Note: the PDK is modified. The flow below ran on IHP SG13G2 with a modified .lib file, in which the cells' delays, pin capacitances and power were randomly rescaled. The results are therefore not those of the original IHP SG13G2. The other PDK files (.lef, .gds, wire RC) are unchanged.

$ cat src/rtl/mips_cpu_pkg.sv
// Shared CPU types: register names, data word, LLU result record.
// Latency: n/a (types and constants only).
// Backpressure: n/a.
package mips_cpu_pkg;

   localparam int NUM_REG        = 32;
   localparam int LLU_FIFO_DEPTH = 2;

   typedef logic [31:0] word_t;
   localparam word_t ZERO = '0;

   typedef enum logic [4:0] {
      REG_ZERO = 5'd0, REG_AT, REG_V0, REG_V1,
      REG_A0, REG_A1, REG_A2, REG_A3,
      REG_T0, REG_T1, REG_T2, REG_T3, REG_T4, REG_T5, REG_T6, REG_T7,
      REG_S0, REG_S1, REG_S2, REG_S3, REG_S4, REG_S5, REG_S6, REG_S7,
      REG_T8, REG_T9, REG_K0, REG_K1, REG_GP, REG_SP, REG_FP, REG_RA
   } reg_enum;

   // One buffered LLU result: destination register and value.
   typedef struct packed {
      reg_enum wa;
      word_t   wd;
   } llu_res_t;

   // One-hot select of a register in a NUM_REG-wide bit vector.
   function automatic logic [NUM_REG-1:0] reg_onehot(input reg_enum r);
      return NUM_REG'(1) << r;
   endfunction

endpackage

$ cat src/rtl/llu_result_fifo.sv
// Small synchronous FIFO holding LLU results until the regfile port is free.
// Latency: push visible at head the cycle after the push edge; pop takes effect at the edge.
// Backpressure: full_o/empty_o from registered count; push when full and pop when empty are ignored.
module llu_result_fifo #(
   parameter int DEPTH = 2,
   parameter int WIDTH = 37
) (
   input  logic             clk_i,
   input  logic             rst_ni,
   input  logic             push_i,
   input  logic [WIDTH-1:0] push_dat_i,
   input  logic             pop_i,
   output logic             full_o,
   output logic             empty_o,
   output logic [WIDTH-1:0] head_dat_o
);

   localparam int AW = $clog2(DEPTH);

   logic [WIDTH-1:0] mem_q [DEPTH];
   logic [AW-1:0]    wr_ptr_q, wr_ptr_d;
   logic [AW-1:0]    rd_ptr_q, rd_ptr_d;
   logic [AW:0]      count_q, count_d;
   logic             do_push, do_pop;

   assign full_o     = (count_q == (AW+1)'(DEPTH));
   assign empty_o    = (count_q == '0);
   assign head_dat_o = mem_q[rd_ptr_q];

   // Next pointers and occupancy; pointers wrap naturally because DEPTH is a power of two.
   always_comb begin
      do_push  = push_i && !full_o;
      do_pop   = pop_i && !empty_o;
      wr_ptr_d = do_push ? wr_ptr_q + AW'(1) : wr_ptr_q;
      rd_ptr_d = do_pop  ? rd_ptr_q + AW'(1) : rd_ptr_q;
      count_d  = count_q;
      case ({do_push, do_pop})
         2'b10:   count_d = count_q + (AW+1)'(1);
         2'b01:   count_d = count_q - (AW+1)'(1);
         default: count_d = count_q;
      endcase
   end

   // Pointer, count and storage registers; reset drops every buffered entry.
   always_ff @(posedge clk_i or negedge rst_ni) begin
      if (!rst_ni) begin
         wr_ptr_q <= '0;
         rd_ptr_q <= '0;
         count_q  <= '0;
         for (int i = 0; i < DEPTH; i++) mem_q[i] <= '0;
      end else begin
         wr_ptr_q <= wr_ptr_d;
         rd_ptr_q <= rd_ptr_d;
         count_q  <= count_d;
         if (do_push) mem_q[wr_ptr_q] <= push_dat_i;
      end
   end

`ifndef SYNTHESIS
   a_no_overflow: assert property (@(posedge clk_i) disable iff (!rst_ni) !(push_i && full_o))
      else $error("llu_result_fifo overflow");
`endif

endmodule

$ cat src/rtl/regfile_wr_arbiter.sv
// Shares the regfile write port between WB (priority) and buffered LLU results; tracks LLU-pending regs.
// Latency: WB write is combinational; an LLU result drains the cycle after acceptance at the earliest.
// Backpressure: llu_ready = !full on registered state; decode stalled on hazards; WB never stalled.
module regfile_wr_arbiter
   import mips_cpu_pkg::*;
#(
   parameter int FIFO_DEPTH = LLU_FIFO_DEPTH
) (
   input  logic               cpu_clk_50M,
   input  logic               cpu_rst_n,
   input  logic               wb_we,
   input  reg_enum            wb_wa,
   input  word_t              wb_wd,
   input  logic               llu_issue,
   input  reg_enum            llu_issue_wa,
   input  logic               llu_valid,
   input  reg_enum            llu_wa,
   input  word_t              llu_wd,
   output logic               llu_ready,
   input  logic               dec_re1,
   input  logic               dec_re2,
   input  reg_enum            dec_ra1,
   input  reg_enum            dec_ra2,
   input  logic               dec_we,
   input  reg_enum            dec_wa,
   output logic               stall,
   output logic [NUM_REG-1:0] pending,
   output logic               rfwe,
   output reg_enum            rfwa,
   output word_t              rfwd
);

   logic [NUM_REG-1:0] pending_q, pending_d;
   logic [NUM_REG-1:0] set_vec, clr_vec;
   llu_res_t           push_res, head_res;
   logic [$bits(llu_res_t)-1:0] head_raw;
   logic               fifo_full, fifo_empty;
   logic               wb_act, drain, push;

   // A WB write to r0 is architecturally a no-op, so it leaves the port free for the FIFO.
   assign wb_act    = wb_we && (wb_wa != REG_ZERO);
   assign llu_ready = cpu_rst_n && !fifo_full;
   assign drain     = cpu_rst_n && !wb_act && !fifo_empty;
   // r0 results are acknowledged but never buffered.
   assign push      = llu_valid && llu_ready && (llu_wa != REG_ZERO);

   assign push_res.wa = llu_wa;
   assign push_res.wd = llu_wd;
   assign head_res    = llu_res_t'(head_raw);

   llu_result_fifo #(
      .DEPTH (FIFO_DEPTH),
      .WIDTH ($bits(llu_res_t))
   ) u_fifo (
      .clk_i      (cpu_clk_50M),
      .rst_ni     (cpu_rst_n),
      .push_i     (push),
      .push_dat_i (push_res),
      .pop_i      (drain),
      .full_o     (fifo_full),
      .empty_o    (fifo_empty),
      .head_dat_o (head_raw)
   );

   // Write-port mux: WB first, then FIFO head, else idle; forced idle while in reset.
   always_comb begin
      rfwe = 1'b0;
      rfwa = REG_ZERO;
      rfwd = ZERO;
      if (cpu_rst_n) begin
         if (wb_act) begin
            rfwe = 1'b1;
            rfwa = wb_wa;
            rfwd = wb_wd;
         end else if (!fifo_empty) begin
            rfwe = 1'b1;
            rfwa = head_res.wa;
            rfwd = head_res.wd;
         end
      end
   end

   // Hazard check uses only registered pending bits, so there is no bypass from a drain write.
   assign stall = (dec_re1   && pending_q[dec_ra1])
               || (dec_re2   && pending_q[dec_ra2])
               || (dec_we    && pending_q[dec_wa])
               || (llu_issue && pending_q[llu_issue_wa]);

   // Scoreboard update: issue sets, drain clears, set wins on a collision; r0 never pending.
   always_comb begin
      set_vec = '0;
      clr_vec = '0;
      if (llu_issue && !stall && (llu_issue_wa != REG_ZERO)) set_vec = reg_onehot(llu_issue_wa);
      if (drain) clr_vec = reg_onehot(head_res.wa);
      pending_d    = (pending_q & ~clr_vec) | set_vec;
      pending_d[0] = 1'b0;
   end

   // Pending scoreboard register.
   always_ff @(posedge cpu_clk_50M or negedge cpu_rst_n) begin
      if (!cpu_rst_n) pending_q <= '0;
      else            pending_q <= pending_d;
   end

   assign pending = pending_q;

`ifndef SYNTHESIS
   a_result_pending: assert property (@(posedge cpu_clk_50M) disable iff (!cpu_rst_n)
      (llu_valid && llu_ready && (llu_wa != REG_ZERO)) |-> pending_q[llu_wa])
      else $error("LLU result for a register that is not pending");
   a_wb_not_pending: assert property (@(posedge cpu_clk_50M) disable iff (!cpu_rst_n)
      wb_act |-> !pending_q[wb_wa])
      else $error("WB write to a register with an LLU result in flight");
`endif

endmodule

$ cat config.mk
export PLATFORM = ihp-sg13g2
export DESIGN_NAME = regfile_wr_arbiter
export DESIGN_NICKNAME = d
export VERILOG_FILES = /design/src/rtl/mips_cpu_pkg.sv /design/src/rtl/llu_result_fifo.sv /design/src/rtl/regfile_wr_arbiter.sv
export SDC_FILE = /design/constraint.sdc
export NUM_CORES = 1
export LEC_CHECK = 0
export ABC_AREA = 1
export BUFFER_PORTS_ARGS = -buffer_cell sg13g2_buf_2
export CORE_ASPECT_RATIO = 0.7
export CORE_UTILIZATION = 60
export CTS_CLUSTER_DIAMETER = 80
export DETAILED_ROUTE_END_ITERATION = 12
export GPL_ROUTABILITY_DRIVEN = 0
export HOLD_SLACK_MARGIN = 0.15
export LIB_FILES = /design/modified/sg13g2_stdcell_typ_1p20V_25C.lib
export PLACE_DENSITY = 0.95
export SLEW_MARGIN = 5
export SYNTH_ARGS = -nofsm -noshare
export SYNTH_HDL_FRONTEND = slang
export SYNTH_SLANG_ARGS = --single-unit
$ cat constraint.sdc
create_clock -name cpu_clk_50M -period 2.3 [get_ports cpu_clk_50M]
set_input_delay 0.345 -clock cpu_clk_50M [delete_from_list [all_inputs] [get_ports cpu_clk_50M]]
set_output_delay 0.345 -clock cpu_clk_50M [all_outputs]
set_load 0.02 [all_outputs]
$ cat ihp-sg13g2_excerpts/config.mk
# From ihp-sg13g2/config.mk (excerpt)
# The design's config.mk overrides what is set with ?=.
export DONT_USE_CELLS += \
sg13g2_lgcp_1 \
sg13g2_sighold \
sg13g2_slgcp_1 \
sg13g2_dfrbp_2
export IO_PLACER_V ?= Metal2
export IO_PLACER_H ?= Metal3
export MIN_ROUTING_LAYER    ?= Metal2
export MAX_ROUTING_LAYER    ?= Metal5
$ cat ihp-sg13g2_excerpts/tech.lef
# From ihp-sg13g2/lef/sg13g2_tech.lef (excerpt)
LAYER Metal1
  TYPE ROUTING ;
  DIRECTION HORIZONTAL ;
  PITCH 0.42 ;
  WIDTH 0.16 ;
END Metal1
LAYER Metal2
  TYPE ROUTING ;
  DIRECTION VERTICAL ;
  PITCH 0.48 ;
  WIDTH 0.20 ;
END Metal2
LAYER Metal3
  TYPE ROUTING ;
  DIRECTION HORIZONTAL ;
  PITCH 0.42 ;
  WIDTH 0.20 ;
END Metal3
LAYER Metal4
  TYPE ROUTING ;
  DIRECTION VERTICAL ;
  PITCH 0.48 ;
  WIDTH 0.20 ;
END Metal4
LAYER Metal5
  TYPE ROUTING ;
  DIRECTION HORIZONTAL ;
  PITCH 0.42 ;
  WIDTH 0.20 ;
END Metal5
# From ihp-sg13g2/lef/sg13g2_stdcell.lef (excerpt)
SITE CoreSite
  CLASS CORE ;
  SIZE 0.48 BY 3.78 ;
END CoreSite
$ cat ihp-sg13g2_excerpts/setRC.tcl
# From ihp-sg13g2/setRC.tcl (excerpt)
# kohm/um and pF/um, for estimates until the routed wires are extracted.
set_layer_rc -layer Metal2 -resistance 2.53519E-03 -capacitance 1.69121E-04
set_layer_rc -layer Metal3 -resistance 1.54329E-03 -capacitance 1.82832E-04
set_layer_rc -layer Metal4 -resistance 6.31424E-04 -capacitance 1.66454E-04
set_layer_rc -layer Metal5 -resistance 6.84051E-04 -capacitance 8.57431E-05
set_wire_rc -signal -resistance 2.07259E-03 -capacitance 1.73072E-04
set_wire_rc -clock -resistance 2.48603E-03 -capacitance 1.44812E-04
$ cat ihp-sg13g2_excerpts/modified/cells.lib
/* modified .lib (not the original values) */
/* An excerpt, not the whole library; the values are the modified ones that the flow read. Cells:
   for some kinds of gate, the type with the most instances after synthesis (run 1). Some cells of
   the worst setup path after layout (run 1) are included. Delay tables are given for some arcs of
   that path, cut to the rows and columns near its slews and loads. Of an arc's conditions, only
   those that set its delay on the path are kept. Further tables are examples, with their first few
   index points only. Other cells, attributes and tables are omitted. */
/* /design/modified/sg13g2_stdcell_typ_1p20V_25C.lib (modified) */
library (sg13g2_stdcell_typ_1p20V_25C) {
  delay_model : table_lookup;
  capacitive_load_unit (1,pf);
  leakage_power_unit : "1pW";
  time_unit : "1ns";
  voltage_unit : "1V";
  input_threshold_pct_fall : 50;
  input_threshold_pct_rise : 50;
  nom_voltage : 1.2;
  output_threshold_pct_fall : 50;
  output_threshold_pct_rise : 50;
  slew_lower_threshold_pct_fall : 20;
  slew_lower_threshold_pct_rise : 20;
  slew_upper_threshold_pct_fall : 80;
  slew_upper_threshold_pct_rise : 80;
  power_lut_template (POWER_7x7ds1) {
    variable_1 : input_transition_time;
    variable_2 : total_output_net_capacitance;
  }
  lu_table_template (TIMING_DELAY_7x7ds1) {
    variable_1 : input_net_transition;
    variable_2 : total_output_net_capacitance;
  }
  power_lut_template (passive_POWER_7x1ds1) {
    variable_1 : input_transition_time;
  }
  cell (sg13g2_a21oi_1) {
    area : 9.072;
    cell_leakage_power : 184.308;
    pin (Y) {
      direction : "output";
      function : "!((A1*A2)+B1)";
      internal_power () {
        related_pin : "B1";
        rise_power (POWER_7x7ds1) {
          index_1 ("0.0186, 0.0966, 0.174");
          index_2 ("0.001, 0.0234");
          values ( \
            "0.00260164, 0.00312072", \
            "0.00253268, 0.00283201", \
            "0.00271133, 0.0027432" \
          );
        }
      }
    }
    pin (A1) {
      direction : "input";
      capacitance : 0.00271253;
    }
    pin (A2) {
      direction : "input";
      capacitance : 0.00274454;
    }
    pin (B1) {
      direction : "input";
      capacitance : 0.00259046;
    }
  }
  cell (sg13g2_a21oi_2) {
    area : 14.5152;
    pin (Y) {
      direction : "output";
      function : "!((A1*A2)+B1)";
      timing () {
        related_pin : "A1";
        timing_sense : negative_unate;
        timing_type : combinational;
        cell_rise (TIMING_DELAY_7x7ds1) {
          index_1 ("0.0186, 0.0966, 0.174");
          index_2 ("0.001, 0.0468");
          values ( \
            "0.0422623, 0.176735", \
            "0.0666249, 0.208784", \
            "0.0794372, 0.235641" \
          );
        }
      }
    }
    pin (A1) {
      direction : "input";
      capacitance : 0.00523174;
    }
    pin (A2) {
      direction : "input";
      capacitance : 0.00547225;
    }
    pin (B1) {
      direction : "input";
      capacitance : 0.0050761;
    }
  }
  cell (sg13g2_and2_1) {
    area : 9.072;
    cell_leakage_power : 173.389;
    pin (X) {
      direction : "output";
      function : "(A*B)";
      timing () {
        related_pin : "A";
        timing_sense : positive_unate;
        timing_type : combinational;
        cell_rise (TIMING_DELAY_7x7ds1) {
          index_1 ("0.0186, 0.0966");
          index_2 ("0.001, 0.0234");
          values ( \
            "0.0749162, 0.152643", \
            "0.111291, 0.190117" \
          );
        }
      }
    }
    pin (A) {
      direction : "input";
      capacitance : 0.00223745;
    }
    pin (B) {
      direction : "input";
      capacitance : 0.00223179;
    }
  }
  cell (sg13g2_buf_1) {
    area : 7.2576;
    cell_leakage_power : 98.1821;
    pin (X) {
      direction : "output";
      function : "A";
    }
    pin (A) {
      direction : "input";
      capacitance : 0.00190125;
    }
  }
  cell (sg13g2_buf_2) {
    area : 9.072;
    pin (X) {
      direction : "output";
      function : "A";
      timing () {
        related_pin : "A";
        timing_sense : positive_unate;
        timing_type : combinational;
        cell_fall (TIMING_DELAY_7x7ds1) {
          index_1 ("0.174, 0.3294, 0.6408");
          index_2 ("0.001, 0.0468, 0.078");
          values ( \
            "0.121182, 0.185907, 0.221283", \
            "0.154834, 0.224317, 0.259635", \
            "0.200369, 0.278554, 0.314848" \
          );
        }
      }
    }
    pin (A) {
      direction : "input";
      capacitance : 0.00220018;
    }
  }
  cell (sg13g2_dfrbpq_1) {
    area : 48.9888;
    cell_leakage_power : 530.937;
    pin (Q) {
      direction : "output";
      function : "IQ";
      timing () {
        related_pin : "CLK";
        timing_sense : non_unate;
        timing_type : rising_edge;
        cell_fall (TIMING_DELAY_7x7ds1) {
          index_1 ("0.0186, 0.0966, 0.174");
          index_2 ("0.0234, 0.039, 0.0648");
          values ( \
            "0.253033, 0.294915, 0.364039", \
            "0.298692, 0.34074, 0.409828", \
            "0.329249, 0.371251, 0.440318" \
          );
        }
      }
    }
    pin (CLK) {
      direction : "input";
      capacitance : 0.00265889;
      internal_power () {
        rise_power (passive_POWER_7x1ds1) {
          index_1 ("0.0186, 0.0966");
          values ( \
            "0.0121515, 0.0117266" \
          );
        }
      }
    }
    pin (D) {
      direction : "input";
      capacitance : 0.00136284;
    }
    pin (RESET_B) {
      direction : "input";
      capacitance : 0.00488319;
    }
    ff (IQ,IQN) {
      clear : "RESET_B'";
      clocked_on : "CLK";
      next_state : "D";
    }
  }
  cell (sg13g2_inv_1) {
    area : 5.4432;
    cell_leakage_power : 52.9227;
    pin (Y) {
      direction : "output";
      function : "!(A)";
      timing () {
        related_pin : "A";
        timing_sense : negative_unate;
        timing_type : combinational;
        cell_rise (TIMING_DELAY_7x7ds1) {
          index_1 ("0.0186, 0.0966, 0.174");
          index_2 ("0.001, 0.0234");
          values ( \
            "0.0166574, 0.0687665", \
            "0.0322651, 0.103177", \
            "0.040062, 0.130434" \
          );
        }
      }
      internal_power () {
        related_pin : "A";
        rise_power (POWER_7x7ds1) {
          index_1 ("0.0186, 0.0966, 0.174");
          index_2 ("0.001, 0.0234, 0.039");
          values ( \
            "0.00255086, 0.00328025, 0.00327022", \
            "0.00255011, 0.00287423, 0.00300302", \
            "0.00285835, 0.00278065, 0.00285845" \
          );
        }
      }
    }
    pin (A) {
      direction : "input";
      capacitance : 0.00232263;
    }
  }
  cell (sg13g2_mux2_1) {
    area : 18.144;
    cell_leakage_power : 322.704;
    pin (X) {
      direction : "output";
      function : "(!S*A0)+(S*A1)";
      timing () {
        related_pin : "A0";
        timing_sense : positive_unate;
        timing_type : combinational;
        cell_rise (TIMING_DELAY_7x7ds1) {
          index_1 ("0.0186, 0.0966");
          index_2 ("0.001, 0.0234, 0.039");
          values ( \
            "0.0676534, 0.128128, 0.16614", \
            "0.0980647, 0.158824, 0.196918" \
          );
        }
      }
    }
    pin (A0) {
      direction : "input";
      capacitance : 0.00208541;
    }
    pin (A1) {
      direction : "input";
      capacitance : 0.00216346;
    }
    pin (S) {
      direction : "input";
      capacitance : 0.00378773;
    }
  }
  cell (sg13g2_nand2_1) {
    area : 7.2576;
    cell_leakage_power : 128.368;
    pin (Y) {
      direction : "output";
      function : "!(A*B)";
    }
    pin (A) {
      direction : "input";
      capacitance : 0.00242418;
    }
    pin (B) {
      direction : "input";
      capacitance : 0.00250162;
    }
  }
  cell (sg13g2_nand3_1) {
    area : 9.072;
    pin (Y) {
      direction : "output";
      function : "!(A*B*C)";
      timing () {
        related_pin : "A";
        timing_sense : negative_unate;
        timing_type : combinational;
        cell_rise (TIMING_DELAY_7x7ds1) {
          index_1 ("0.0186, 0.0966, 0.174");
          index_2 ("0.001, 0.0234, 0.039");
          values ( \
            "0.037147, 0.129611, 0.192308", \
            "0.0714766, 0.191934, 0.256646", \
            "0.0885116, 0.241458, 0.313628" \
          );
        }
      }
    }
    pin (A) {
      direction : "input";
      capacitance : 0.00241901;
    }
    pin (B) {
      direction : "input";
      capacitance : 0.00252797;
    }
    pin (C) {
      direction : "input";
      capacitance : 0.0025025;
    }
  }
  cell (sg13g2_nor2_1) {
    area : 7.2576;
    cell_leakage_power : 114.434;
    pin (Y) {
      direction : "output";
      function : "!(A+B)";
      timing () {
        related_pin : "A";
        timing_sense : negative_unate;
        timing_type : combinational;
        cell_rise (TIMING_DELAY_7x7ds1) {
          index_1 ("0.0186, 0.0966");
          index_2 ("0.001, 0.0234");
          values ( \
            "0.0453037, 0.18675", \
            "0.0708594, 0.220363" \
          );
        }
      }
    }
    pin (A) {
      direction : "input";
      capacitance : 0.00252376;
    }
    pin (B) {
      direction : "input";
      capacitance : 0.00242282;
    }
  }
  cell (sg13g2_o21ai_1) {
    area : 9.072;
    cell_leakage_power : 143.103;
    pin (Y) {
      direction : "output";
      function : "!((A1+A2)*B1)";
      timing () {
        related_pin : "B1";
        timing_sense : negative_unate;
        timing_type : combinational;
        when : "(!A1 * A2)";
        cell_rise (TIMING_DELAY_7x7ds1) {
          index_1 ("0.0186, 0.0966, 0.174");
          index_2 ("0.001, 0.0234");
          values ( \
            "0.0309293, 0.122558", \
            "0.0589906, 0.173762", \
            "0.0737645, 0.216471" \
          );
        }
      }
    }
    pin (A1) {
      direction : "input";
      capacitance : 0.00242752;
    }
    pin (A2) {
      direction : "input";
      capacitance : 0.00240523;
    }
    pin (B1) {
      direction : "input";
      capacitance : 0.00231093;
    }
  }
  cell (sg13g2_tielo) {
    area : 7.2576;
    cell_leakage_power : 53.2202;
    pin (L_LO) {
      direction : "output";
      function : "0";
    }
  }
  cell (sg13g2_xnor2_1) {
    area : 14.5152;
    cell_leakage_power : 179.186;
    pin (Y) {
      direction : "output";
      function : "!(A^B)";
      timing () {
        related_pin : "A";
        timing_sense : non_unate;
        timing_type : combinational;
        cell_rise (TIMING_DELAY_7x7ds1) {
          index_1 ("0.0186, 0.0966, 0.174");
          index_2 ("0.001, 0.0234, 0.039");
          values ( \
            "0.0658193, 0.225562, 0.33438", \
            "0.0991447, 0.264485, 0.373744", \
            "0.119847, 0.298104, 0.408306" \
          );
        }
      }
    }
    pin (A) {
      direction : "input";
      capacitance : 0.00404769;
    }
    pin (B) {
      direction : "input";
      capacitance : 0.00366358;
    }
  }
}
The following results are with the modified .lib, not the original.
; ---- Word-level counts from Yosys, hierarchy flattened
; Cells that the tools add are included.
[word_totals]
ff_bits = 109
inputBits = 102
output_inout_bits = 72
elab_cells = 80
[classes]
n_addsub = 4
order_cmp = 7
eq_ne = 3
shift = 2
muxes = 26
n_bitwise = 5
reduce_logical = 27
[op_table]
columns = cell, n
row1 = 32-bit two-way mux, 5
row2 = 37-bit two-way mux, 4
row3 = 74-bit bitwise mux, 1
row4 = 1-bit by 5-bit << shifter with 32-bit output (first input constant), 2
row5 = 37-bit demux with 1-bit select, 1
row6 = 32-bit bitwise AND, 1
row7 = 32-bit NOT, 1
row8 = 32-bit bitwise OR, 1
row9 = 5-bit by 6-bit < comparator with 1-bit output (second input constant), 4
row10 = 1-bit binary-select mux with 5-bit select, 4
row11 = 1-bit logical AND, 15
row12 = 5-bit two-way mux, 3
row13 = 5-bit nonzero test, 3
row14 = 1-bit two-way mux, 7
row15 = 2-bit equality test (second input constant), 2
row16 = 2-bit greater-or-equal comparator (second input constant), 2
row17 = 1-bit zero test, 4
row18 = 1-bit NOT with 2-bit output, 2
row19 = 2-bit case mux with 2 select lines, 1
row20 = 1-bit logical OR, 3
row21 = 1-bit adder (second input constant), 2
row22 = 2-bit by 1-bit adder with 2-bit output (second input constant), 1
row23 = 2-bit by 1-bit equality test with 1-bit output (second input constant), 1
row24 = 2-bit zero test, 1
row25 = 3 further kinds, 3

; ---- Depth between registers and ports, before layout
; Gate-level depths: netlist (run 1).
[logic_depth]
depth_word = 11
mapped_depth = 16
depth_no_buf = 14

; ---- By module
; A second synthesis (run 1) with hierarchy kept.
[unflattened]
cells_unflattened = 1018
area_unflattened_um2 = 13842.2
[modules_own_cells]
columns = module, instances, cells_each, area_each_um2, seq_area_each_um2
row1 = llu_result_fifo, 1, 401, 7183.2, 3821.1
row2 = regfile_wr_arbiter, 1, 617, 6659.0, 1518.7

; ---- Worst setup path after synthesis (run 1)
; Ideal clock, no wire load.
[synth_path]
kind = in2reg
from = input port dec_wa[2]
to = register pending_q[14] (netlist: pending[14])
setup_time_ps = 139
arrival_ps = 1448
required_time_ps = 2161
setup_slack_ps = 714
cell_stages = 14
path_buffers = 3
cell_sequence = buf_16 > buf_16 > o21ai_1 > nand3_1 > a21oi_1 > inv_1 > nor2_2 > nor2_2 > a21oi_2 > nand2_2 > buf_8 > nor4_2 > a21oi_1 > inv_1
[synth_between]
elab_chain_len = 10
[synth_lines]
columns = item, line_no
row1 = "start, declared", regfile_wr_arbiter.sv:25  ; input reg_enum dec_wa,
row2 = 1-bit binary-select mux with 5-bit select, regfile_wr_arbiter.sv:86  ; || (dec_we && pending_q[dec_wa])
row3 = 1-bit two-way mux (implied by the code), regfile_wr_arbiter.sv:86
row4 = 1-bit logical AND, regfile_wr_arbiter.sv:86
row5 = 1-bit logical OR, regfile_wr_arbiter.sv:86
row6 = 1-bit logical OR, regfile_wr_arbiter.sv:87  ; || (llu_issue && pending_q[llu_issue_wa]);
row7 = named net stall, regfile_wr_arbiter.sv:26  ; output logic stall,
row8 = 1-bit zero test, regfile_wr_arbiter.sv:93  ; if (llu_issue && !stall && (llu_issue_wa != REG_ZERO)) set_vec = reg_onehot(llu_issue_wa);
row9 = 1-bit logical AND (2 in series), regfile_wr_arbiter.sv:93
row10 = 32-bit two-way mux, regfile_wr_arbiter.sv:93
row11 = 32-bit bitwise OR, regfile_wr_arbiter.sv:95  ; pending_d = (pending_q & ~clr_vec) | set_vec;
row12 = named net pending_d[14], regfile_wr_arbiter.sv:33  ; logic [NUM_REG-1:0] pending_q, pending_d;
row13 = "end signal, assigned", regfile_wr_arbiter.sv:102  ; else pending_q <= pending_d;
row14 = "end, declared", regfile_wr_arbiter.sv:33
; The timed path passes the listed nets, and every way through them passes these cells. The select of a mux whose other input is x is not followed.
; A chain may end at the register's enable or synchronous reset.

; ---- Final worst setup path (run 1)
[layout_path]
from = register pending_q[9] (netlist: pending[9])
to = output port stall
[layout_between]
elab_chain_len = 6
word_cells_on_any_way = 15
cone_classes = 8 x mux / 7 x reduce/logical
[layout_lines]
columns = item, line_no
row1 = "1-bit binary-select mux with 5-bit select, on equally long branches", "regfile_wr_arbiter.sv:84, regfile_wr_arbiter.sv:85"
row2 = "1-bit two-way mux, on equally long branches", "regfile_wr_arbiter.sv:84, regfile_wr_arbiter.sv:85"
row3 = "1-bit logical AND, on equally long branches", "regfile_wr_arbiter.sv:84, regfile_wr_arbiter.sv:85"
row4 = 1-bit logical OR, regfile_wr_arbiter.sv:85  ; || (dec_re2 && pending_q[dec_ra2])
row5 = 1-bit logical OR, regfile_wr_arbiter.sv:86
row6 = 1-bit logical OR *, regfile_wr_arbiter.sv:87
row7 = "end, declared", regfile_wr_arbiter.sv:26
; Mark *: on every way between the ends. The rest lies on a longest branch, timed or not. The select of a mux whose other input is x is not followed.

; ---- Cells and area after synthesis (run 1), for the excerpt's cell types
[synth_cells_by_type]
columns = cell_type, n, area_um2
row1 = a21oi_1, 222, 2014.0
row2 = inv_1, 222, 1208.4
row3 = nor2_1, 114, 827.4
row4 = dfrbpq_1, 109, 5339.8
row5 = buf_1, 39, 283.0
row6 = nand2_1, 39, 283.0
row7 = mux2_1, 38, 689.5
row8 = o21ai_1, 21, 190.5
row9 = nand3_1, 6, 54.4
row10 = a21oi_2, 4, 58.1
row11 = xnor2_1, 3, 43.5
row12 = and2_1, 1, 9.1
row13 = buf_2, 1, 9.1
row14 = tielo, 1, 7.3
row15 = other types (17), 146, 1886.9
row16 = total, 966, 12903.9

; ---- Slew, load and delay along the final worst setup path (run 1)
; Loads are pin plus wire capacitance. Wire resistance can move a delay away from a plain table lookup.
[layout_path_start]
kind = reg2out
launch_clock_arrival_ns = 0.2703
[layout_path_arcs]
columns = cell_type, arc, edge_in_out, input_wire_delay_ns, input_slew_ns, fanout, load_pF, cell_delay_ns, t_out_ns
row1 = dfrbpq_1, CLK -> Q, rise -> fall, 0.0000, 0.0283, 5, 0.0381, 0.2978, 0.5682
row2 = inv_1, A -> Y, fall -> rise, 0.0004, 0.1472, 2, 0.0196, 0.1064, 0.6749
row3 = a21oi_1, A1 -> Y, rise -> fall, 0.0005, 0.0921, 1, 0.0029, 0.0754, 0.7508
row4 = o21ai_1, B1 -> Y, fall -> rise, 0.0000, 0.0515, 1, 0.0062, 0.0664, 0.8173
row5 = nand3_1, B -> Y, rise -> fall, 0.0001, 0.1245, 1, 0.0078, 0.1895, 1.0069
row6 = nand3_1, A -> Y, fall -> rise, 0.0001, 0.1388, 1, 0.0042, 0.1002, 1.1072
row7 = nand2_1, A -> Y, rise -> fall, 0.0000, 0.0773, 1, 0.0137, 0.1573, 1.2646
row8 = a21oi_2, A1 -> Y, fall -> rise, 0.0003, 0.1377, 1, 0.0079, 0.0960, 1.3608
row9 = nand2_2, B -> Y, rise -> fall, 0.0001, 0.0615, 7, 0.0383, 0.1937, 1.5546
row10 = buf_2, A -> X, fall -> fall, 0.0002, 0.1825, 1, 0.0253, 0.1571, 1.7120
[layout_capture]
arrival_ns = 1.7126
required_time_ns = 1.9550
setup_slack_ns = 0.2424

The following results are with the modified .lib, not the original.
==> metrics, run 1 <==
number of standard cells in the final layout excluding fillers between 1000 and 1500; clock insertion delay at the later pin of the skew report ~0.27 ns; final design area excluding fillers roughly 0.015 mm2; status finished with violations; DRC violations left 0; ANT nets after route 0; CTS HTree Levels 4; relative slew slack between 80% and 90%; transition time of the tightest slew-check pin between 0.4 and 0.5 ns; CTS tree done; tap cells 0; syn nets around 1100; first-pass GRT wire length 50600 um; number of clock sinks 109; failing checks fanout limit; time the worst path needs with I/O delays and setup just over 2 ns; count of TritonRoute iterations in the first routing pass 7; area growth from synthesis to layout 18.0%; synth unique cells 31; Die ar. approximately 0.033 mm2; per-cell via count in the routed design between 6 and 7; WS Path Type flop to output pin; number of instances in the placed design about 1200; fraction of final layout cells with drive strength greater than 1 19.8%; number of buffer cells added on primary ports around 170; IO Count between 150 and 200; PwrDens roughly 620 mW/mm2; pins over their fanout limit 1; setup fix buffers added after clock tree synthesis 0; Hold/Removal Path Class primary input to flop; largest buffer count on any clock path 2; most used flip-flop cell after synthesis sg13g2_dfrbpq_1; YS warnings 1; netlist area before placement between 0.01 and 0.015 mm2; standard-cell rows 32; Setup TNS Final 0 ns; total cell area at the placement stage between 0.01 and 0.015 mm2; number of gates resized after cts 0; critical path data arrival time 1.71 ns; endpoint kind of the worst setup timing path output pin; Achievable Freq just under 500 MHz; final number of setup-violating endpoints 0; gate count of the mapped netlist 966; top cell type by total area after synthesis sg13g2_dfrbpq_1; number of buffers inserted during clock tree synthesis 17; final routed wirelength across all metal layers about 33000 um; endpoints failing hold 0; max-cap check violation count 0; mean post-synth cell area 13.4 um2; register bit count reported by yosys 109; initial detailed-routing violation count ~660; setup repair after global routing missed its margin no; Worst Skew 0.00926 ns; fill cell count 938; largest cells by area after synthesis sg13g2_dfrbpq_1 41%, sg13g2_a21oi_1 16%, sg13g2_inv_1 9.4%; total number of vias between 7000 and 8000; chip height around 160 um; half-perimeter wire length after placement between 20000 and 30000 um; standby leakage power around 480 nW; footprint of the multi-input gates about 0.0055 mm2; sequential area share after synthesis between 40% and 50%; commonest cells after routing, fill and taps aside 222 x sg13g2_inv_1, 222 x sg13g2_a21oi_1, 174 x sg13g2_buf_2, 114 x sg13g2_nor2_1, 109 x sg13g2_dfrbpq_1; maximum fanout along the worst path 7; Crit path required time a little under 2 ns; number of antenna violations at the first check in global routing 0; effective utilization at floorplan between 60% and 70%; total grt overflow 0; root buffer cell sg13g2_buf_8; post-detailed-route wirelength per cell approximately 27 um; antenna diode count 0; count of final max-slew check failures 0; crit start category flop; Core Box Area between 0.02 and 0.025 mm2; Net count, final between 1000 and 1500; period utilization approximately nine tenths; number of global-route vias before repair about 7400; Storage cell area 0.00534 mm2; worst ir drop on vdd a little over 8 mV; width of the die ~210 um; clock input transition at the sequential cells of the worst setup and hold paths approximately 0.030 ns; share of the synthesized area in the top cell type 41.4%; overall global routing resource usage 13.2%; quantity of hold-fixing buffers added after cts 0; largest net degree at the start of global routing 17
[cell usage after synthesis, types with 12 or more instances]
| cell type | number |
|---|---|
| sg13g2_inv_1 | 222 |
| sg13g2_mux2_1 | 38 |
| sg13g2_o21ai_1 | 21 |
| sg13g2_a22oi_1 | 51 |
| sg13g2_nor3_1 | 28 |
| sg13g2_dfrbpq_1 | 109 |
| sg13g2_nand2_1 | 39 |
| sg13g2_buf_8 | 12 |
| sg13g2_nor4_2 | 14 |
| sg13g2_buf_1 | 39 |
| sg13g2_nor2_1 | 114 |
| sg13g2_a21oi_1 | 222 |
[layout make-up]
type	count	share of cell area [%]
Clock buffer	20	5.21
Inverter	234	8.58
Multi-Input combinational cell	565	36.4
Sequential cell	109	35.1
Tie cell	1	0.0477
Timing Repair Buffer	265	14.7
[kinds of logic (layout without fill, tap and decap cells)]
family,Yosys count,count (layout),synth area share (%)
mux,38,38,5.34
flops,109,109,41.4
simple gates,225,225,15.3
xor+xnor,4,4,0.450
other cells,1,1,0.0562
buf+inv,291,519,15.6
compound gates,298,298,21.8
[flip-flops by register name (all words and copies together), names as in the netlist]
| register | count |
|---|---|
| pending | 31 |
| u_fifo.count_q | 2 |
| u_fifo.mem_q | 74 |
| u_fifo.wr_ptr_q | 1 |
| u_fifo.rd_ptr_q | 1 |
[layer usage]
layer   vias to the layer above  routed length [um]  track usage [%]
Metal5                        -                 547            0.324
Metal3                      504               13800             20.2
Metal4                       47                2570             1.08
Metal1                     3648                   -                -
Metal2                     3408               15700             33.2
[final timing paths]
| check | startpoint | end | slack, ns | cells after the start |
|---|---|---|---|---|
| hold reg to reg | u_fifo.mem_q[43] | u_fifo.mem_q[43] | 0.32 | 2 |
| setup / recovery | pending[9] | stall | 0.24 | 9 |
| min in group asynchronous | cpu_rst_n | u_fifo.mem_q[11] | 0.53 | 2 |
| setup reg to reg | pending[9] | pending[1] | 0.36 | 12 |
| hold / removal | llu_wd[18] | u_fifo.mem_q[18] | 0.26 | 2 |
| max in group asynchronous | cpu_rst_n | u_fifo.mem_q[70] | 0.86 | 6 |
[stage by stage]
step	util, %	hold slack (ns)	power, mW	worst slack (ns)
floorplan	-	0.295	6.40	0.714
CTS	72.1	0.241	9.34	0.308
finish	72.1	0.260	9.39	0.242
global placement	68.3	0.304	7.39	0.342
global route	72.1	0.231	9.81	0.191
detailed placement	68.3	0.309	7.51	0.203
[critical path, stage by stage (launching register included)]
cell             delay [ns]
sg13g2_dfrbpq_1        0.30
sg13g2_inv_1           0.11
sg13g2_a21oi_1         0.08
sg13g2_o21ai_1         0.07
sg13g2_nand3_1         0.19
sg13g2_nand3_1         0.10
sg13g2_nand2_1         0.16
sg13g2_a21oi_2         0.10
sg13g2_nand2_2         0.19
sg13g2_buf_2           0.16
[report_power, final]
part,switching [mW],total (mW),internal [mW]
clock,0.503,1.78,1.28
sequential,0.433,4.53,4.10
combinational,1.68,3.08,1.40
Power figures use the tool's default switching activity.
==> run 2, diff against run 1 <==
--- a/config.mk
+++ b/config.mk
@@ -8,13 +8,13 @@
 export ABC_AREA = 1
 export BUFFER_PORTS_ARGS = -buffer_cell sg13g2_buf_2
 export CORE_ASPECT_RATIO = 0.7
-export CORE_UTILIZATION = 60
+export CORE_UTILIZATION = 41
 export CTS_CLUSTER_DIAMETER = 80
 export DETAILED_ROUTE_END_ITERATION = 12
 export GPL_ROUTABILITY_DRIVEN = 0
 export HOLD_SLACK_MARGIN = 0.15
 export LIB_FILES = /design/modified/sg13g2_stdcell_typ_1p20V_25C.lib
-export PLACE_DENSITY = 0.95
+export PLACE_DENSITY = 0.71
 export SLEW_MARGIN = 5
 export SYNTH_ARGS = -nofsm -noshare
 export SYNTH_HDL_FRONTEND = slang
The following results are with the modified .lib, not the original.
==> metrics, run 2 (synthesized netlist as in run 1, its figures left out) <==
status finished with violations (unchanged); failing checks fanout limit (unchanged); Setup WS post-layout 0.246 ns (was 0.242 ns); quantity of hold-fixing buffers added after cts 0 (unchanged); standby leakage power 980 nW (was 485 nW); tap cells 0 (unchanged); per-cell via count in the routed design 5.87 (was 6.37); biggest cell delay along the critical path 0.18 ns (was 0.30 ns); first-pass GRT wire length 49500 um (was 50600 um); largest register by flop count u_fifo.mem_q (unchanged); WS Path Type primary input to output pin (was flop to output pin); cell at the slowest stage of the critical path sg13g2_buf_1 (was sg13g2_dfrbpq_1); buffers and inverters on the worst path 4 (was 2); effective utilization at floorplan 42.4% (was 61.1%); half-perimeter wire length after placement 26400 um (was 25900 um); transition time of the tightest slew-check pin 0.372 ns (was 0.443 ns); Core Box Area 0.0304 mm2 (was 0.0211 mm2); kind of cell with the highest combined delay on the critical path simple AND/OR/NAND/NOR gates (unchanged); number of global-route vias before repair 7317 (was 7401); Net count, final 1295 (unchanged); CTS HTree Levels 4 (unchanged); Metal4 wire length 1280 um (was 2570 um); number of gates resized after cts 0 (unchanged); clock insertion delay at the later pin of the skew report 0.27 ns (about the same); time the worst path needs with I/O delays and setup 2.05 ns (was 2.06 ns); Worst Skew 0.00404 ns (was 0.00926 ns); PwrDens 612 mW/mm2 (was 617 mW/mm2); final routed wirelength across all metal layers 32100 um (was 32700 um); total grt overflow 0 (unchanged); setup fix buffers added after clock tree synthesis 0 (unchanged); root buffer cell sg13g2_buf_8 (unchanged); post-detailed-route wirelength per cell 26.9 um (was 27.4 um); setup repair after global routing missed its margin no (unchanged); maximum fanout along the worst path 8 (was 7); number of buffers inserted during clock tree synthesis 17 (unchanged); final number of setup-violating endpoints 0 (unchanged); total cell area at the placement stage 0.0144 mm2 (about the same); antenna diode count 0 (unchanged); max-cap check violation count 0 (unchanged); wire length on Metal3 15100 um (was 13800 um); endpoint kind of the worst setup timing path output pin (unchanged); critical path data arrival time 1.71 ns (about the same); Crit path required time 1.96 ns (about the same); area growth from synthesis to layout 18.0% (about the same); Setup TNS Final 0 ns (unchanged); max reg flops 74 (unchanged); endpoints failing hold 0 (unchanged); clock input transition at the sequential cells of the worst setup and hold paths 0.03 ns (about the same); chip height 183 um (was 158 um); overall global routing resource usage 9.35% (was 13.2%); overall power after layout 9.33 mW (was 9.39 mW); IO Count 174 (unchanged); count of TritonRoute iterations in the first routing pass 5 (was 7); commonest cells after routing, fill and taps aside 222 x sg13g2_inv_1, 222 x sg13g2_a21oi_1, 176 x sg13g2_buf_2, 114 x sg13g2_nor2_1, 109 x sg13g2_dfrbpq_1 (was 222 x sg13g2_inv_1, 222 x sg13g2_a21oi_1, 174 x sg13g2_buf_2, 114 x sg13g2_nor2_1, 109 x sg13g2_dfrbpq_1); fraction of final layout cells with drive strength greater than 1 20.0% (was 19.8%); pins over their fanout limit 1 (unchanged); ANT nets after route 0 (unchanged); final design area excluding fillers 0.0152 mm2 (about the same); largest net degree at the start of global routing 17 (unchanged); total number of vias 7013 (was 7607); Die ar. 0.0453 mm2 (was 0.0332 mm2); register-to-register setup slack 0.43 ns (was 0.36 ns); number of clock sinks 109 (unchanged); Hold/Removal Path Class primary input to flop (unchanged); period utilization 89.3% (was 89.5%); initial detailed-routing violation count 436 (was 658); total routed wire length on the Metal2 layer 15700 um (about the same); number of buffer cells added on primary ports 172 (unchanged); crit path cell chain buf_2 > buf_1 > buf_1 > nor2_1 > nor3_1 > nand3b_1 > nand2_1 > a21oi_1 > a21oi_2 > nand2_2 > buf_2 (was inv_1 > a21oi_1 > o21ai_1 > nand3_1 > nand3_1 > nand2_1 > a21oi_2 > nand2_2 > buf_2); worst slack, placed 0.244 ns (was 0.203 ns); worst ir drop on vdd 10.7 mV (was 8.20 mV); CTS tree done (unchanged); final hold slack 0.265 ns (was 0.260 ns); width of the die 247 um (was 210 um); number of antenna violations at the first check in global routing 0 (unchanged); standard-cell rows 38 (was 32); DRC violations left 0 (unchanged); largest buffer count on any clock path 2 (unchanged); Achievable Freq 487 MHz (was 486 MHz); relative slew slack 85.2% (was 82.3%); crit start category primary input (was flop); count of final max-slew check failures 0 (unchanged)
[run 2: changes by cell type in the layout (fill, tap and decap cells not counted)]
cell          change
sg13g2_buf_1      -2
sg13g2_buf_2      +2
[run 2: worst paths after layout]
check,from,end,cells past startpoint
min,llu_wd[5],u_fifo.mem_q[5],2
max reg2reg,pending[15],pending[24],12
max,dec_ra2[2],stall,11
min reg2reg,u_fifo.mem_q[69],u_fifo.mem_q[69],2
min in group asynchronous,cpu_rst_n,u_fifo.mem_q[7],1
max in group asynchronous,cpu_rst_n,u_fifo.mem_q[25],6
[run 2: final cells by class]
cell class | instances | area (um2)
clock buffers | 20 | 793
fillers | 1862 | 15200
inverters | 234 | 1310
multi-input cells | 565 | 5540
flip-flops and latches | 109 | 5340
tie cells | 1 | 7.26
repair buffers | 265 | 2240
[run 2: routing by layer]
metal	share of wire [%]	GRT usage, %	vias up
Metal4	4.0	0.0974	4
Metal1	-	-	3656
Metal3	47	15.9	218
Metal5	0.072	0	-
Metal2	49	22.0	3135
[run 2: through the flow]
step | std cells | util [%]
after floorplan | 966 | -
after global placement | 1174 | 47.5
after detailed placement | 1174 | 47.5
after CTS | 1194 | 50.1
after global routing | 1194 | 50.1
final | 1194 | 50.1
[run 2: power breakdown]
group	switching, mW	internal (mW)
Clock	0.502	1.28
Sequential	0.431	4.10
Combinational	1.61	1.41
Total	2.54	6.78
==> run 3, diff against run 2 <==
--- a/config.mk
+++ b/config.mk
@@ -14,7 +14,7 @@
 export GPL_ROUTABILITY_DRIVEN = 0
 export HOLD_SLACK_MARGIN = 0.15
 export LIB_FILES = /design/modified/sg13g2_stdcell_typ_1p20V_25C.lib
-export PLACE_DENSITY = 0.71
+export PLACE_DENSITY_LB_ADDON = 0.05
 export SLEW_MARGIN = 5
 export SYNTH_ARGS = -nofsm -noshare
 export SYNTH_HDL_FRONTEND = slang
The following results are with the modified .lib, not the original.
==> metrics, run 3 (synthesized netlist as in run 1, its figures left out) <==
status finished with violations (unchanged); failing checks fanout limit (unchanged); WS Path Type primary input to output pin (unchanged); number of gates resized after cts 0 (unchanged); Worst path depth 12 (was 11); root buffer cell sg13g2_buf_8 (unchanged); setup fix buffers added after clock tree synthesis 0 (unchanged); total cell area at the placement stage 0.0144 mm2 (about the same); chip height 183 um (unchanged); standby leakage power 974 nW (was 980 nW); ANT nets after route 0 (unchanged); crit start category primary input (unchanged); Achievable Freq 486 MHz (was 487 MHz); kind of cell with the highest combined delay on the critical path simple AND/OR/NAND/NOR gates (unchanged); pins over their fanout limit 1 (unchanged); Crit path required time 1.96 ns (about the same); CTS tree done (unchanged); largest buffer count on any clock path 2 (unchanged); first-pass GRT wire length 52200 um (was 49500 um); antenna diode count 0 (unchanged); worst flop-to-flop path endpoint pending[27] (was pending[24]); tap cells 0 (unchanged); final number of setup-violating endpoints 0 (unchanged); CTS HTree Levels 4 (unchanged); half-perimeter wire length after placement 28900 um (was 26400 um); endpoint kind of the worst setup timing path output pin (unchanged); period utilization 89.6% (was 89.3%); PwrDens 616 mW/mm2 (was 612 mW/mm2); total grt overflow 0 (unchanged); biggest cell delay along the critical path 0.21 ns (was 0.18 ns); number of antenna violations at the first check in global routing 0 (unchanged); overall global routing resource usage 10.2% (was 9.35%); DRC violations left 0 (unchanged); max reg flops 74 (unchanged); number of global-route vias before repair 7451 (was 7317); number of buffers inserted during clock tree synthesis 17 (unchanged); endpoints failing hold 0 (unchanged); fraction of final layout cells with drive strength greater than 1 19.7% (was 20.0%); crit path cell chain buf_2 > buf_1 > buf_1 > a21oi_1 > o21ai_1 > nand3_1 > and2_1 > nor2_1 > nor2_1 > a21oi_2 > nand2_2 > buf_2 (was buf_2 > buf_1 > buf_1 > nor2_1 > nor3_1 > nand3b_1 > nand2_1 > a21oi_1 > a21oi_2 > nand2_2 > buf_2); final routed wirelength across all metal layers 35000 um (was 32100 um); worst min-delay path startpoint llu_wd[18] (was llu_wd[5]); fill cell count 1894 (was 1862); time the worst path needs with I/O delays and setup 2.06 ns (was 2.05 ns); largest register by flop count u_fifo.mem_q (unchanged); setup repair after global routing missed its margin no (unchanged); initial detailed-routing violation count 370 (was 436); area growth from synthesis to layout 18.1% (was 18.0%); final design area excluding fillers 0.0152 mm2 (about the same); clock input transition at the sequential cells of the worst setup and hold paths 0.03 ns (about the same); clock insertion delay at the later pin of the skew report 0.28 ns (was 0.27 ns); Hold EP u_fifo.mem_q[18] (was u_fifo.mem_q[5]); per-cell via count in the routed design 5.80 (was 5.87); buffers and inverters on the worst path 4 (unchanged); number of clock sinks 109 (unchanged); IO Count 174 (unchanged); register-to-register setup slack 0.40 ns (was 0.43 ns); width of the die 247 um (unchanged); relative slew slack 85.1% (was 85.2%); count of final max-slew check failures 0 (unchanged); Die ar. 0.0453 mm2 (unchanged); Setup TNS Final 0 ns (unchanged); quantity of hold-fixing buffers added after cts 0 (unchanged); count of TritonRoute iterations in the first routing pass 4 (was 5); Worst Skew 0.00458 ns (was 0.00404 ns); max-cap check violation count 0 (unchanged); standard-cell rows 38 (unchanged); worst ir drop on vdd 9.21 mV (was 10.7 mV); Hold/Removal Path Class primary input to flop (unchanged); post-detailed-route wirelength per cell 29.2 um (was 26.9 um); total number of vias 6933 (was 7013); largest net degree at the start of global routing 17 (unchanged); Cells on Worst Hold Path 2 (unchanged); maximum fanout along the worst path 8 (unchanged); depth of the worst register-to-register path 14 (was 12); commonest cells after routing, fill and taps aside 222 x sg13g2_inv_1, 222 x sg13g2_a21oi_1, 173 x sg13g2_buf_2, 114 x sg13g2_nor2_1, 109 x sg13g2_dfrbpq_1 (was 222 x sg13g2_inv_1, 222 x sg13g2_a21oi_1, 176 x sg13g2_buf_2, 114 x sg13g2_nor2_1, 109 x sg13g2_dfrbpq_1); Worst R2R Start pending[29] (was pending[15]); number of buffer cells added on primary ports 172 (unchanged); critical path data arrival time 1.71 ns (about the same); Net count, final 1297 (was 1295); Core Box Area 0.0304 mm2 (unchanged); transition time of the tightest slew-check pin 0.374 ns (was 0.372 ns); effective utilization at floorplan 42.4% (unchanged); cell at the slowest stage of the critical path sg13g2_nand2_2 (was sg13g2_buf_1)
run 3: changes by cell type in the layout (fill, tap and decap cells not counted):
cell          previous run  this run
sg13g2_buf_2           176       173
sg13g2_buf_1            89        94
run 3: how the worst max path moves through the flow:
stage	endpoint	start
final	stall	dec_ra1[2]
after CTS	stall	pending[18]
after global placement	pending[14]	dec_ra1[2]
after global routing	stall	pending[18]
after floorplan	pending[14]	dec_wa[2]
after detailed placement	pending[27]	dec_ra1[2]
run 3: cell type report:
type / instances / area [um2] / share of cell area, %
clock buffer: 20 / 793 / 5.20
inverter: 234 / 1310 / 8.57
timing repair buffer: 267 / 2250 / 14.8
tie: 1 / 7.26 / 0.0476
multi-input combinational: 565 / 5540 / 36.4
sequential: 109 / 5340 / 35.0
run 3: where the power goes:
part / switching, mW / internal [mW]
Combinational: 1.63 / 1.40
Clock: 0.522 / 1.28
Sequential: 0.460 / 4.10
Total: 2.61 / 6.78
run 3: through the flow:
stage,hold WS (ns),setup slack (ns),utilization [%],instances,total power [mW]
after global placement,0.304,0.278,47.5,1176,7.60
after global routing,0.224,0.101,50.1,1196,9.89
after detailed placement,0.307,0.174,47.5,1176,7.59
after floorplan,0.295,0.714,-,966,6.40
after CTS,0.233,0.257,50.1,1196,9.41
final,0.258,0.240,50.1,1196,9.39
run 3: per-layer routing:
metal   wire length (um)  part of all wire (%)  vias to the layer above  global-route usage (%)
Metal1                 -                     -                     3653                       -
Metal2             16300                    47                     3191                    21.4
Metal4               370                   1.1                        6                       0
Metal3             18300                    52                       83                    19.4
Metal5                87                  0.25                        -                       0
